## src/rtl/mc_pad_ctrl_pkg.sv

```systemverilog
// mc_pad_ctrl_pkg -- shared types and default sizing for the pad I/O controller.
// Holds the controller state enum and the default values of the top-level
// parameters so that the top, the synchronizer and any integrating block
// agree on them.

package mc_pad_ctrl_pkg;

    // Default width of the bidirectional pad bank.
    localparam int DefaultNumPads    = 8;

    // Default number of dead cycles inserted on every drive-direction change.
    localparam int DefaultTurnCycles = 2;

    // Default depth of the input synchronizer (only used when the synchronizer
    // is built in).
    localparam int DefaultSyncStages = 2;

    // Controller states.
    //   RX_IDLE : pads released, waiting for a request
    //   TX_IDLE : pads driven, waiting for a request
    //   TURN    : bus dead time while the drive direction changes
    //   SETTLE  : waiting for the synchronizer to flush a fresh pad value
    //   RESP    : read data presented until the consumer takes it
    typedef enum logic [2:0] {
        RX_IDLE = 3'd0,
        TX_IDLE = 3'd1,
        TURN    = 3'd2,
        SETTLE  = 3'd3,
        RESP    = 3'd4
    } padState_e;

endpackage : mc_pad_ctrl_pkg

```

## src/rtl/mc_pad_sync.sv

```systemverilog
// mc_pad_sync -- multi-flop synchronizer for the asynchronous pad inputs.
// Every bit passes through Depth flops clocked by clk_i; the chain clears to
// zero under the synchronous active-high reset. Only instantiated by
// mc_pad_io_ctrl when MC_PAD_IO_CTRL_SYNC_EN is defined.

module mc_pad_sync #(
    parameter int Width = 8,
    parameter int Depth = 2
) (
    input  logic             clk_i,
    input  logic             rst_i,
    input  logic [Width-1:0] d_i,
    output logic [Width-1:0] q_o
);

    logic [Width-1:0] stage_q [Depth];

    // Shift the raw pad value down the chain one flop per clock.
    always_ff @(posedge clk_i) begin
        if (rst_i) begin
            for (int i = 0; i < Depth; i++) begin
                stage_q[i] <= '0;
            end
        end else begin
            stage_q[0] <= d_i;
            for (int i = 1; i < Depth; i++) begin
                stage_q[i] <= stage_q[i-1];
            end
        end
    end

    assign q_o = stage_q[Depth-1];

endmodule : mc_pad_sync

```

## src/rtl/mc_pad_io_ctrl.sv

```systemverilog
// mc_pad_io_ctrl -- request/response controller for a bidirectional pad bank.
// A write drives req_data_i onto the pads, a read releases the pads and
// returns the sampled pad value on the response channel. Every change of
// drive direction inserts TurnCycles dead cycles with the output enable low.
//
// Build option: define MC_PAD_IO_CTRL_SYNC_EN to route pad_d_i through a
// SyncStages-deep synchronizer (mc_pad_sync) and wait in SETTLE for it to
// flush before capturing. Without the macro pad_d_i is captured directly,
// SETTLE is never entered and SyncStages has no effect on behaviour.

module mc_pad_io_ctrl
    import mc_pad_ctrl_pkg::*;
#(
    parameter int NumPads    = DefaultNumPads,
    parameter int TurnCycles = DefaultTurnCycles,
    parameter int SyncStages = DefaultSyncStages
) (
    input  logic               clk_i,
    input  logic               rst_i,

    input  logic               req_valid_i,
    output logic               req_ready_o,
    input  logic               req_write_i,
    input  logic [NumPads-1:0] req_data_i,

    output logic               rsp_valid_o,
    input  logic               rsp_ready_i,
    output logic [NumPads-1:0] rsp_data_o,

    output logic [NumPads-1:0] pad_d_o,
    output logic               pad_oe_o,
    input  logic [NumPads-1:0] pad_d_i,

    output logic               busy_o
);

    // Elaboration-time guard on the parameter ranges the timing relies on.
    if (TurnCycles < 1) begin : gen_bad_turn_cycles
        $error("mc_pad_io_ctrl: TurnCycles must be >= 1");
    end
    if (SyncStages < 2) begin : gen_bad_sync_stages
        $error("mc_pad_io_ctrl: SyncStages must be >= 2");
    end

    // The turnaround counter only has to reach TurnCycles-1; sizing it for
    // TurnCycles+1 values keeps it at least one bit wide when TurnCycles is 1.
    localparam int TurnW = $clog2(TurnCycles + 1);
    localparam logic [TurnW-1:0] TurnLast = TurnW'(TurnCycles - 1);

    padState_e         state_q;
    logic              padOe_q;
    logic [NumPads-1:0] padD_q;
    logic              rspValid_q;
    logic [NumPads-1:0] rspData_q;
    logic [NumPads-1:0] wrData_q;
    logic              wrPending_q;
    logic [TurnW-1:0]  turnCnt_q;

    // Value that a read captures: the synchronizer output or the raw pads.
    logic [NumPads-1:0] sampleData;

`ifdef MC_PAD_IO_CTRL_SYNC_EN
    localparam int SettleW = $clog2(SyncStages + 1);
    localparam logic [SettleW-1:0] SettleLast = SettleW'(SyncStages - 1);

    logic [SettleW-1:0] settleCnt_q;

    mc_pad_sync #(
        .Width (NumPads),
        .Depth (SyncStages)
    ) u_pad_sync (
        .clk_i (clk_i),
        .rst_i (rst_i),
        .d_i   (pad_d_i),
        .q_o   (sampleData)
    );
`else
    assign sampleData = pad_d_i;
`endif

    // Main controller: state, pad drive, response channel and counters all
    // live in this one registered process so every output is a flop.
    always_ff @(posedge clk_i) begin
        if (rst_i) begin
            state_q     <= RX_IDLE;
            padOe_q     <= 1'b0;
            padD_q      <= '0;
            rspValid_q  <= 1'b0;
            rspData_q   <= '0;
            wrData_q    <= '0;
            wrPending_q <= 1'b0;
            turnCnt_q   <= '0;
`ifdef MC_PAD_IO_CTRL_SYNC_EN
            settleCnt_q <= '0;
`endif
        end else begin
            case (state_q)
                RX_IDLE: begin
                    if (req_valid_i) begin
                        if (req_write_i) begin
                            // Pads are released: hold the data until the
                            // dead time has passed, then drive it.
                            wrData_q    <= req_data_i;
                            wrPending_q <= 1'b1;
                            turnCnt_q   <= '0;
                            state_q     <= TURN;
                        end else begin
`ifdef MC_PAD_IO_CTRL_SYNC_EN
                            settleCnt_q <= '0;
                            state_q     <= SETTLE;
`else
                            rspData_q   <= sampleData;
                            rspValid_q  <= 1'b1;
                            state_q     <= RESP;
`endif
                        end
                    end
                end

                TX_IDLE: begin
                    if (req_valid_i) begin
                        if (req_write_i) begin
                            // Already driving: just update the pad value.
                            padD_q <= req_data_i;
                        end else begin
                            // Release the bus first, then wait out the
                            // dead time before looking at the pads.
                            padOe_q     <= 1'b0;
                            wrPending_q <= 1'b0;
                            turnCnt_q   <= '0;
                            state_q     <= TURN;
                        end
                    end
                end

                TURN: begin
                    if (turnCnt_q == TurnLast) begin
                        turnCnt_q <= '0;
                        if (wrPending_q) begin
                            // Output enable and the new data go live together.
                            padOe_q     <= 1'b1;
                            padD_q      <= wrData_q;
                            wrPending_q <= 1'b0;
                            state_q     <= TX_IDLE;
                        end else begin
`ifdef MC_PAD_IO_CTRL_SYNC_EN
                            settleCnt_q <= '0;
                            state_q     <= SETTLE;
`else
                            rspData_q   <= sampleData;
                            rspValid_q  <= 1'b1;
                            state_q     <= RESP;
`endif
                        end
                    end else begin
                        turnCnt_q <= turnCnt_q + TurnW'(1);
                    end
                end

`ifdef MC_PAD_IO_CTRL_SYNC_EN
                SETTLE: begin
                    // Give the synchronizer time to flush values that were
                    // on the pads before they were released.
                    if (settleCnt_q == SettleLast) begin
                        settleCnt_q <= '0;
                        rspData_q   <= sampleData;
                        rspValid_q  <= 1'b1;
                        state_q     <= RESP;
                    end else begin
                        settleCnt_q <= settleCnt_q + SettleW'(1);
                    end
                end
`endif

                RESP: begin
                    // Hold the captured value until the consumer takes it;
                    // the completing cycle does not accept a new request.
                    if (rsp_ready_i) begin
                        rspValid_q <= 1'b0;
                        state_q    <= RX_IDLE;
                    end
                end

                default: begin
                    padOe_q     <= 1'b0;
                    rspValid_q  <= 1'b0;
                    wrPending_q <= 1'b0;
                    turnCnt_q   <= '0;
                    state_q     <= RX_IDLE;
                end
            endcase
        end
    end

    // Requests are only taken while idle, in either drive direction.
    assign req_ready_o = (state_q == RX_IDLE) || (state_q == TX_IDLE);
    assign busy_o      = !req_ready_o;

    assign rsp_valid_o = rspValid_q;
    assign rsp_data_o  = rspData_q;
    assign pad_d_o     = padD_q;
    assign pad_oe_o    = padOe_q;

endmodule : mc_pad_io_ctrl

```

## config.mk

```make
export PLATFORM = ihp-sg13g2
export DESIGN_NAME = mc_pad_io_ctrl
export DESIGN_NICKNAME = d
export VERILOG_FILES = /design/src/rtl/mc_pad_ctrl_pkg.sv /design/src/rtl/mc_pad_sync.sv /design/src/rtl/mc_pad_io_ctrl.sv
export SDC_FILE = /design/constraint.sdc
export NUM_CORES = 1
export LEC_CHECK = 0
export ABC_AREA = 1
export BUFFER_PORTS_ARGS = -buffer_cell sg13g2_buf_2
export CORE_AREA = 24 24 101 104
export DETAILED_ROUTE_END_ITERATION = 8
export DIE_AREA = 0 0 125 128
export GPL_TIMING_DRIVEN = 0
export PLACE_DENSITY = 0.76
export SLEW_MARGIN = 20
export SYNTH_ARGS = -nofsm -noshare
export SYNTH_HDL_FRONTEND = slang
export SYNTH_HIERARCHICAL = 1
export SYNTH_SLANG_ARGS = --single-unit
```

## constraint.sdc

```tcl
create_clock -name clk_i -period 1.5 [get_ports clk_i]
set_clock_uncertainty 0.05 [all_clocks]
set_input_delay 0.3 -clock clk_i [delete_from_list [all_inputs] [get_ports clk_i]]
set_output_delay 0.3 -clock clk_i [all_outputs]
set_load 0.02 [all_outputs]
```

-- Word level (Yosys, flattened, before mapping)
Index checks and enable logic that the tools add are counted.
- add/sub/neg operators: 1
- equality and inequality tests: 14
- muxes and demuxes: 39
- bitwise logic cells: 3
- reductions and logical operators: 14
- operators by type and width (operator ; count):
    8-bit 2-to-1 mux ; 8
    8-bit one-hot mux with 2 select lines ; 2
    5-bit AND reduction ; 5
    3-bit 2-to-1 mux ; 7
    2-bit inequality test, second input constant ; 10
    1-bit 2-to-1 mux ; 12
    3-bit one-hot mux with 4 select lines ; 1
    6-bit AND reduction ; 2
    2-bit 2-to-1 mux ; 5
    1-bit one-hot mux with 4 select lines ; 2
    2-bit one-hot mux with 4 select lines ; 1
    2-bit nonzero test ; 2
    3-bit by 1-bit == test with 1-bit output, second input constant ; 1
    3-bit by 2-bit == test with 1-bit output, second input constant ; 1
    3-bit == test, second input constant ; 1
    3-bit zero test ; 1
    1-bit NOT ; 3
    1-bit one-hot mux with 3 select lines ; 1
    3-bit AND reduction ; 1
    2-bit by 1-bit adder with 2-bit output, second input constant ; 1
    2-bit by 1-bit == test with 1-bit output, second input constant ; 1
    2-bit OR reduction ; 1
    1-bit zero test ; 1
    1-bit logical OR ; 1
- register bits after elaboration: 32
- output and inout bits: 20

-- Logic depth before layout (Yosys ltp)
Gate-level depths: netlist of the first run.
- depth after elaboration: 4
- gate-level depth with buffers: 9
- gate-level depth less buffers: 8

-- Worst setup path before layout of the first run
OpenSTA, ideal clock, no wires.
- path type: reg2reg
- start point: reg state_q[2]
- end point: reg wrData_q[6]
- setup time: 124 ps
- data arrival time: 942 ps
- setup slack: 385 ps
- stages on the path, launching flop included: 7
- buffers on the path: 1
- period minus slack after synthesis: 1115 ps
- path through: dfrbpq_1 nor2_2 nand3_1 nor2_2 buf_8 o21ai_1 a21oi_1
- cells in the longest elaborated chain, start to end: 2
- RTL lines (item ; line ; text):
    from (decl) ; mc_pad_io_ctrl.sv:50 ; padState_e state_q;
    from (signal assigned) ; mc_pad_io_ctrl.sv:85 ; state_q <= RX_IDLE;
    from (signal assigned) ; mc_pad_io_ctrl.sv:106 ; state_q <= TURN;
    from (signal assigned) ; mc_pad_io_ctrl.sv:114 ; state_q <= RESP;
    3-bit zero test ; mc_pad_io_ctrl.sv:97 ; case (state_q)
    3-bit AND reduction (no line) ; n/a ;
    to (signal assigned) ; mc_pad_io_ctrl.sv:103 ; wrData_q <= req_data_i;
    to (decl) ; mc_pad_io_ctrl.sv:55 ; logic [NumPads-1:0] wrData_q;
No other way between the ends.
A chain may end at the register's enable or synchronous reset.

-- Final worst setup path of the first run
- start point: reg state_q[1]
- end point: reg padD_q[7], in the netlist pad_d_o[7]
- cells in the longest elaborated chain, start to end: 3
- RTL lines (item ; line ; text):
    3-bit by 1-bit == test with 1-bit output or 3-bit by 2-bit == test with 1-bit output (tied branches) ; mc_pad_io_ctrl.sv:97 ;
    2-bit inequality test (no line) or 2-bit nonzero test (tied branches) ; n/a ;
    5-bit AND reduction (no line) ; n/a ;
    to (signal assigned) ; mc_pad_io_ctrl.sv:124 ; padD_q <= req_data_i;
    to (signal assigned) ; mc_pad_io_ctrl.sv:142 ; padD_q <= wrData_q;
    to (decl) ; mc_pad_io_ctrl.sv:52 ; logic [NumPads-1:0] padD_q;
Parallel ways exist; a longest one is shown, timed or not.

==> reports/metrics.yaml, run 1 <==
status: "finished clean"
dieArea_um2: 16000
core_area_um2: 5806
crit_end: "pad_d_o[7]$_SDFFE_PP0P_"
antenna_left: 0
placement_rows: 20
relSlewSlack_pct: 91.83
fin_crit_sh_pct: 90.88
insertion_delay_ns: 0.22
min-delay-path-class: "primary input to register"
diodes: 0
grt_pass1_wl_mm: 9.676
hpwl_mm: 4.955
tritoncts: "built"
die_w_um: 125
required_ns: 1.56
cts_max_level: 3
power.density_nw_per_um2: 629.2
multi_input_area_um2: 1257
path_buf_inv: 4
worst_pin_slew_ns: 0.2049
synth_cell_types: 18
nFillCells: 330
critPathLaunch: "state_q[1]$_SDFFE_PP0P_"
setup_violations: 0
drtPass1Iterations: 4
remaining_drc_errors: 0
max_cap_viol_count: 0
yosysSeqAreaShare_pct: 50.53
gp_congestion: 0.4855
crit_type: "register to register"
grt_max_degree: 9
drtIter0Drc: 132
rsz0062_at_grt: "false"
numCtsBuffers: 9
grt_usage_pct: 5.589
leakage_uw: 0.1309
startpoint_type: "register"
min_period_ns: 1.363
initial_core_util_pct: 53.44
crit_chain: "inv_1 -> nor3_2 -> buf_2 -> buf_8 -> buf_1 -> nor2_1 -> a21oi_1 -> nand3_1 -> nor2b_1"
drive_above_1_share_pct: 21.94
wl_per_cell_um: 19.87
r2r_slack_ns: 0.14
dp_slack_ns: 0.07763
yosysWarnings: 3
io_buffers: 40
cp_num_cells: 9
drv_fanout: 0
die_y_um: 128
seq_area_um2: 1568
syn_inst: 215
clk_pin_slew_ns: 0.04
area_growth_pct: 26.78
pin_count: 41
cts-root-buf: "buf_4"
vias: 1582
via_per_inst: 5.103
wirelength_mm: 6.161
crit_slowest_cell: "dfrbpq_1"
r2r-start: "state_q[1]$_SDFFE_PP0P_"
layout_setup_ws_ns: 0.1368
slew_viol_final: 0
avgSynthCellArea_um2: 14.43
cts_buffer_depth: 2
worstPathArrival_ns: 1.42
whs_ns: 0.2002
yosys_register_bits: 32
grt_overflow: 0
grt_pass1_vias: 1632
worstPathMaxFanout: 8
fmax_mhz: 733.5
irDropWorstVdd_v: 0.01020
cp_top_family: "buffers and inverters"
syn_area_um2: 3103
antenna_found_initial: 0
tns_ns: 0
cts_sinks: 32
taps: 0
nNetsFinal: 333
worstSetupEndpointType: "register"
max_stage_delay_ns: 0.23
r2r-end: "pad_d_o[7]$_SDFFE_PP0P_"
r2r_cells: 9
finalHoldViolCount: 0
==> how the worst min path moves through the flow <==
| stage | to | depth (start not counted) | slack (ns) | start |
|---|---|---|---|---|
| after floorplan | turnCnt_q[1]$_SDFFE_PP0P_ | 2 | 0.21 | turnCnt_q[1]$_SDFFE_PP0P_ |
| after global placement | turnCnt_q[1]$_SDFFE_PP0P_ | 2 | 0.22 | turnCnt_q[1]$_SDFFE_PP0P_ |
| after detailed placement | turnCnt_q[1]$_SDFFE_PP0P_ | 2 | 0.23 | turnCnt_q[1]$_SDFFE_PP0P_ |
| after CTS | turnCnt_q[0]$_SDFFE_PP0P_ | 2 | 0.19 | rst_i |
| after global routing | rsp_data_o[0]$_SDFFE_PP0P_ | 2 | 0.18 | rst_i |
| final | turnCnt_q[0]$_SDFFE_PP0P_ | 2 | 0.20 | rst_i |
==> synth_stat cells <==
master,count,area [µm²]
nor3_1,19,172.4
a21oi_2,1,14.52
and2_1,1,9.072
nor2b_1,9,81.65
nor3_2,1,16.33
buf_8,3,70.76
nand3_1,18,163.3
buf_4,2,29.03
o21ai_1,11,99.79
nand2_2,4,43.55
nor2_1,29,210.5
tiehi,1,7.258
a21oi_1,22,199.6
dfrbpq_1,32,1568
inv_1,30,163.3
nand2_1,25,181.4
nor2_2,6,65.32
buf_1,1,7.258
==> flip-flops by register name, summed over array words and instances (netlist names) <==
signal,flops
wrData_q,8
pad_oe_o,1
turnCnt_q,2
wrPending_q,1
state_q,3
pad_d_o,8
rsp_valid_o,1
rsp_data_o,8
==> report_power, final <==
group	switching [µW]	internal, µW
clock	196	219
sequential	55.3	1360
combinational	395	251
total	646	1830
==> cell type report <==
type                            instances  share of cell area (%)
Sequential cell                        32                   39.85
Multi-Input combinational cell        146                   31.96
Timing Repair Buffer                   55                   12.08
Tie cell                               32                   5.904
Inverter                               30                   4.151
Clock buffer                            9                   3.321
Buffer                                  6                   2.721
==> metal layers <==
| metal | global-route usage [%] | wire, µm | vias to the layer above | part of all wire, % |
|---|---|---|---|---|
| Metal1 | - | - | 878 | - |
| Metal3 | 8.221 | 2556 | 32 | 41 |
| Metal5 | 0 | 0 | - | 0 |
| Metal2 | 15.04 | 3479 | 672 | 56 |
| Metal4 | 0 | 124 | 0 | 2.0 |
==> cell usage in the layout, fill, tap and decap left out, types with 3 or more instances in the layout <==
master,n
nand3_1,18
nand2_1,25
buf_8,3
a21oi_1,22
buf_4,11
dfrbpq_1,32
nor2_1,29
inv_1,30
o21ai_1,11
nor2b_1,9
buf_1,14
nand2_2,4
buf_2,42
nor2_2,6
nor3_1,19
tiehi,32
==> stage by stage <==
step                      std cells  power [µW]  cell area, µm²  utilization [%]
final                           310        2475            3934            67.75
after floorplan                 246        1839            3328                -
after global placement          286        2030            3690            63.56
after detailed placement        296        2067            3763            64.81
after CTS                       305        2486            3894            67.06
after global routing            310        2617            3934            67.75
==> logic make-up after synthesis <==
kind of cell	count (synthesis)	synth area share, %
flip-flops	32	50.53
AND/OR/NAND/NOR	112	30.41
buffers and inverters	36	8.713
AO/OA/AOI/OAI	34	10.12
other	1	0.2339
==> repair_timing <==
item / CTS / global route
resized for setup: 0 / 2
setup buffers: 0 / 5
hold buffers: 0 / 0
endpoints found under the setup margin: 0 / 8
(Power assumes the default switching activity.)
==> run 2, diff against run 1 <==
- CORE_AREA: 24 24 101 104 -> 24 24 116 119
- CTS_BUF_LIST: not set -> sg13g2_buf_8
- DIE_AREA: 0 0 125 128 -> 0 0 140 143
- PLACE_DENSITY: 0.76 -> 0.55
- clock period: 1.5 -> 1.55 ns (I/O delays scaled with it)
==> reports/metrics.yaml, run 2 (synthesis gave the netlist of run 1 again) <==
taps: 0
tns_ns: 0
leakage_uw: 0.2846
min-delay-path-class: "register to register"
hpwl_mm: 4.833
required_ns: 1.54
drtIter0Drc: 95
slew_viol_final: 0
nNetsFinal: 328
max_cap_viol_count: 0
final_cell_mix: "buf_2 (41), dfrbpq_1 (32), tiehi (32)"
diodes: 0
drtPass1Iterations: 4
startpoint_type: "register"
core_area_um2: 8317
insertion_delay_ns: 0.17
vias: 1530
worst_pin_slew_ns: 0.2108
fmax_mhz: 723.2
power_frac_comb_pct: 23.2
antenna_found_initial: 0
wl_metal2_mm: 3.260
place_inst: 296
wl_per_cell_um: 19.78
drive_above_1_share_pct: 21.97
nFillCells: 530
worstSetupEndpointType: "register"
cts_buffer_depth: 2
wirelength_mm: 6.034
finalHoldViolCount: 0
setup_violations: 0
final_common_cell: "buf_2"
initial_core_util_pct: 37.30
pin_count: 41
die_w_um: 140
min_period_ns: 1.383
p_seq_share_pct: 52.1
max_stage_delay_ns: 0.20
finalNonFillerCells: 305
irDropWorstVdd_v: 0.005194
metal4_length_um: 42
crit_type: "register to register"
grt_pass1_vias: 1576
numCtsBuffers: 9
io_buffers: 40
cts-root-buf: "buf_8"
clk_pin_slew_ns: 0.03
area_growth_pct: 28.19
crit_slowest_cell: "buf_1"
power.density_nw_per_um2: 661.6
cts_sinks: 32
netSwitchingPower_uw: 650.4
worstPathArrival_ns: 1.38
cts_max_level: 3
worstPathMaxFanout: 8
via_per_inst: 5.016
rsz0062_at_grt: "false"
p_sw_share_pct: 24.72
hold_buffers: 0
relSlewSlack_pct: 91.59
grt_pass1_wl_mm: 9.482
fin_crit_sh_pct: 89.21
highest_layer: "Metal4"
p_clk_share_pct: 24.8
drv_fanout: 0
crit_chain: "buf_8 -> nor2_2 -> nand2_1 -> a21oi_2 -> buf_1 -> nor2_2 -> buf_1 -> nor2_1 -> nor3_1"
dr_wl_metal3_mm: 2.732
die_y_um: 143
grt_max_degree: 9
grt_overflow: 0
antenna_left: 0
placement_rows: 24
status: "finished clean"
remaining_drc_errors: 0
dieArea_um2: 20020
grt_usage_pct: 4.447
tritoncts: "built"
internal-power_uw: 1981
gp_congestion: 0.4893
run 2: cell type report:
type	instances	area, µm²	area share (%)
clock buffer	9	212.3	5.338
sequential	32	1568	39.42
timing repair buffer	50	437.3	10.99
inverter	30	163.3	4.106
buffer	6	107.1	2.692
multi-input combinational	146	1257	31.61
tie	32	232.2	5.839
run 2: final timing paths:
| kind | from | end | slack, ns | cells after the start |
|---|---|---|---|---|
| worst max-delay path | state_q[0]$_SDFFE_PP0P_ | rsp_data_o[2]$_SDFFE_PP0P_ | 0.17 | 9 |
| worst min-delay path | turnCnt_q[1]$_SDFFE_PP0P_ | turnCnt_q[1]$_SDFFE_PP0P_ | 0.23 | 2 |
| worst max register to register | state_q[0]$_SDFFE_PP0P_ | rsp_data_o[2]$_SDFFE_PP0P_ | 0.17 | 9 |
| worst min register to register | turnCnt_q[1]$_SDFFE_PP0P_ | turnCnt_q[1]$_SDFFE_PP0P_ | 0.23 | 2 |
run 2: layer usage:
metal | up-vias | global-route usage, %
Metal1 | 867 | -
Metal2 | 647 | 10.82
Metal3 | 16 | 7.387
Metal4 | 0 | 0
Metal5 | - | 0
run 2: stage by stage:
| stage | setup WS (ns) | hold slack (ns) | cell area, µm² | util (%) | total power (µW) |
|---|---|---|---|---|---|
| after floorplan | 0.4346 | 0.2085 | 3328 | - | 1780 |
| after global placement | 0.2714 | 0.2274 | 3690 | 44.37 | 1979 |
| after detailed placement | 0.09314 | 0.2253 | 3763 | 45.24 | 1998 |
| after CTS | 0.08345 | 0.2356 | 3975 | 47.80 | 2665 |
| after global routing | 0.01794 | 0.2501 | 3977 | 47.82 | 2780 |
| final | 0.1673 | 0.2308 | 3977 | 47.82 | 2631 |
run 2: critical path, delay by kind of cell (launching register included):
family	cells	cell delay [ns]
AOI/OAI and AO/OA	1	0.16
and+or+nand+nor	5	0.43
DFF	1	0.18
buffers and inverters	3	0.43
run 2: power groups by stage:
stage          sequential, µW  clock (µW)  combinational, µW
4_1_cts                  1370         674                620
3_5_place_dp             1380           0                618
5_1_grt                  1380         707                691
2_1_floorplan            1430           0                353
3_3_place_gp             1380           0                601
6_report                 1370         652                609
run 2: timing repair:
item | CTS | global route
endpoints found under the setup margin | 0 | 4
resized for setup | 0 | 1
setup buffers | 0 | 0
==> run 3, diff against run 2 <==
- PLACE_DENSITY: 0.55 -> 0.65
- SLEW_MARGIN: 20 -> 30
==> reports/metrics.yaml, run 3 (synthesis gave the netlist of run 1 again) <==
initial_core_util_pct: 37.30
design_area_um2: 4013
pin_count: 41
final_common_cell: "buf_2"
wirelength_mm: 6.241
grt_overflow: 0
layout_setup_ws_ns: 0.1710
wl_per_cell_um: 20.13
worst_pin_slew_ns: 0.2034
remaining_drc_errors: 0
finalHoldViolCount: 0
vias: 1551
hpwl_mm: 5.003
dieArea_um2: 20020
hold_buffers: 0
drv_fanout: 0
fin_crit_sh_pct: 88.97
tritoncts: "built"
irDropWorstVdd_v: 0.005833
antenna_found_initial: 0
min-delay-path-class: "register to register"
grt_use_metal3_pct: 6.752
status: "finished clean"
worstPathArrival_ns: 1.38
grt_pass1_vias: 1664
metal2_usage_pct: 12.25
drtPass1Iterations: 4
numCtsBuffers: 9
grt.busiest_layer: "Metal2"
rsz0062_at_grt: "false"
io_buffers: 40
worstSetupEndpointType: "register"
grt_pass1_wl_mm: 9.885
max_cap_viol_count: 0
startpoint_type: "register"
gp_congestion: 0.4784
nFillCells: 541
insertion_delay_ns: 0.17
required_ns: 1.55
worstPathMaxFanout: 8
taps: 0
dp_slack_ns: 0.1004
metal4_usage_pct: 0
core_area_um2: 8317
diodes: 0
die_w_um: 140
slew_viol_final: 0
cts_max_level: 3
crit_type: "register to register"
grt_usage_pct: 4.569
cts_sinks: 32
via_per_inst: 5.003
die_y_um: 143
placement_rows: 24
cts-root-buf: "buf_8"
min_period_ns: 1.379
setup_violations: 0
leakage_uw: 0.2823
nNetsFinal: 333
power.density_nw_per_um2: 656.9
final_cell_mix: "buf_2 (41), dfrbpq_1 (32), tiehi (32)"
relSlewSlack_pct: 91.89
tns_ns: 0
area_growth_pct: 29.36
antenna_left: 0
drtIter0Drc: 34
fmax_mhz: 725.2
placed_cell_area_um2: 3763
grt_max_degree: 9
cts_buffer_depth: 2
clk_pin_slew_ns: 0.02
drive_above_1_share_pct: 21.61
==> run 3: worst max-delay path: stages, from the launching register on <==
cell      delay [ns]
dfrbpq_1        0.23
inv_1           0.06
nor3_2          0.14
buf_2           0.18
buf_8           0.10
buf_1           0.18
nor2_1          0.07
a21oi_1         0.08
nand3_1         0.10
nor2b_1         0.09
==> run 3: path summary, 6_finish.rpt <==
check	from	end	slack, ns	cells past startpoint
setup / recovery	state_q[1]$_SDFFE_PP0P_	pad_d_o[7]$_SDFFE_PP0P_	0.17	9
hold / removal	turnCnt_q[1]$_SDFFE_PP0P_	turnCnt_q[1]$_SDFFE_PP0P_	0.23	2
setup reg to reg	state_q[1]$_SDFFE_PP0P_	pad_d_o[7]$_SDFFE_PP0P_	0.17	9
hold reg to reg	turnCnt_q[1]$_SDFFE_PP0P_	turnCnt_q[1]$_SDFFE_PP0P_	0.23	2
==> run 3: repair_timing <==
item,in CTS,in global routing
setup endpoints to repair,0,4
setup buffers,0,5
gates resized for setup,0,1
==> run 3: metal layers <==
metal / routed length [µm] / vias up
Metal1: - / 875
Metal2: 3697 / 655
Metal3: 2461 / 19
Metal4: 67 / 2
Metal5: 14 / -
==> run 3: cell type report <==
type,instances,area (µm²),area share [%]
clock buffers,9,212.3,5.289
plain buffers,6,107.1,2.667
flip-flops and latches,32,1568,39.06
multi-input cells,146,1257,31.33
repair buffers,55,473.6,11.80
inverters,30,163.3,4.069
tie cells,32,232.2,5.787
==> run 3: power by group <==
part	switching [µW]	internal (µW)
clock network	220	424
registers	51.0	1320
logic	380	242
==> run 3: metrics by stage <==
stage	util (%)	hold slack (ns)	power [µW]	instances
global placement	44.37	0.2220	1968	286
detailed placement	45.24	0.2284	2000	296
finish	48.25	0.2304	2637	310
CTS	47.80	0.2365	2653	305
global route	48.25	0.2474	2788	310
floorplan	-	0.2085	1780	246
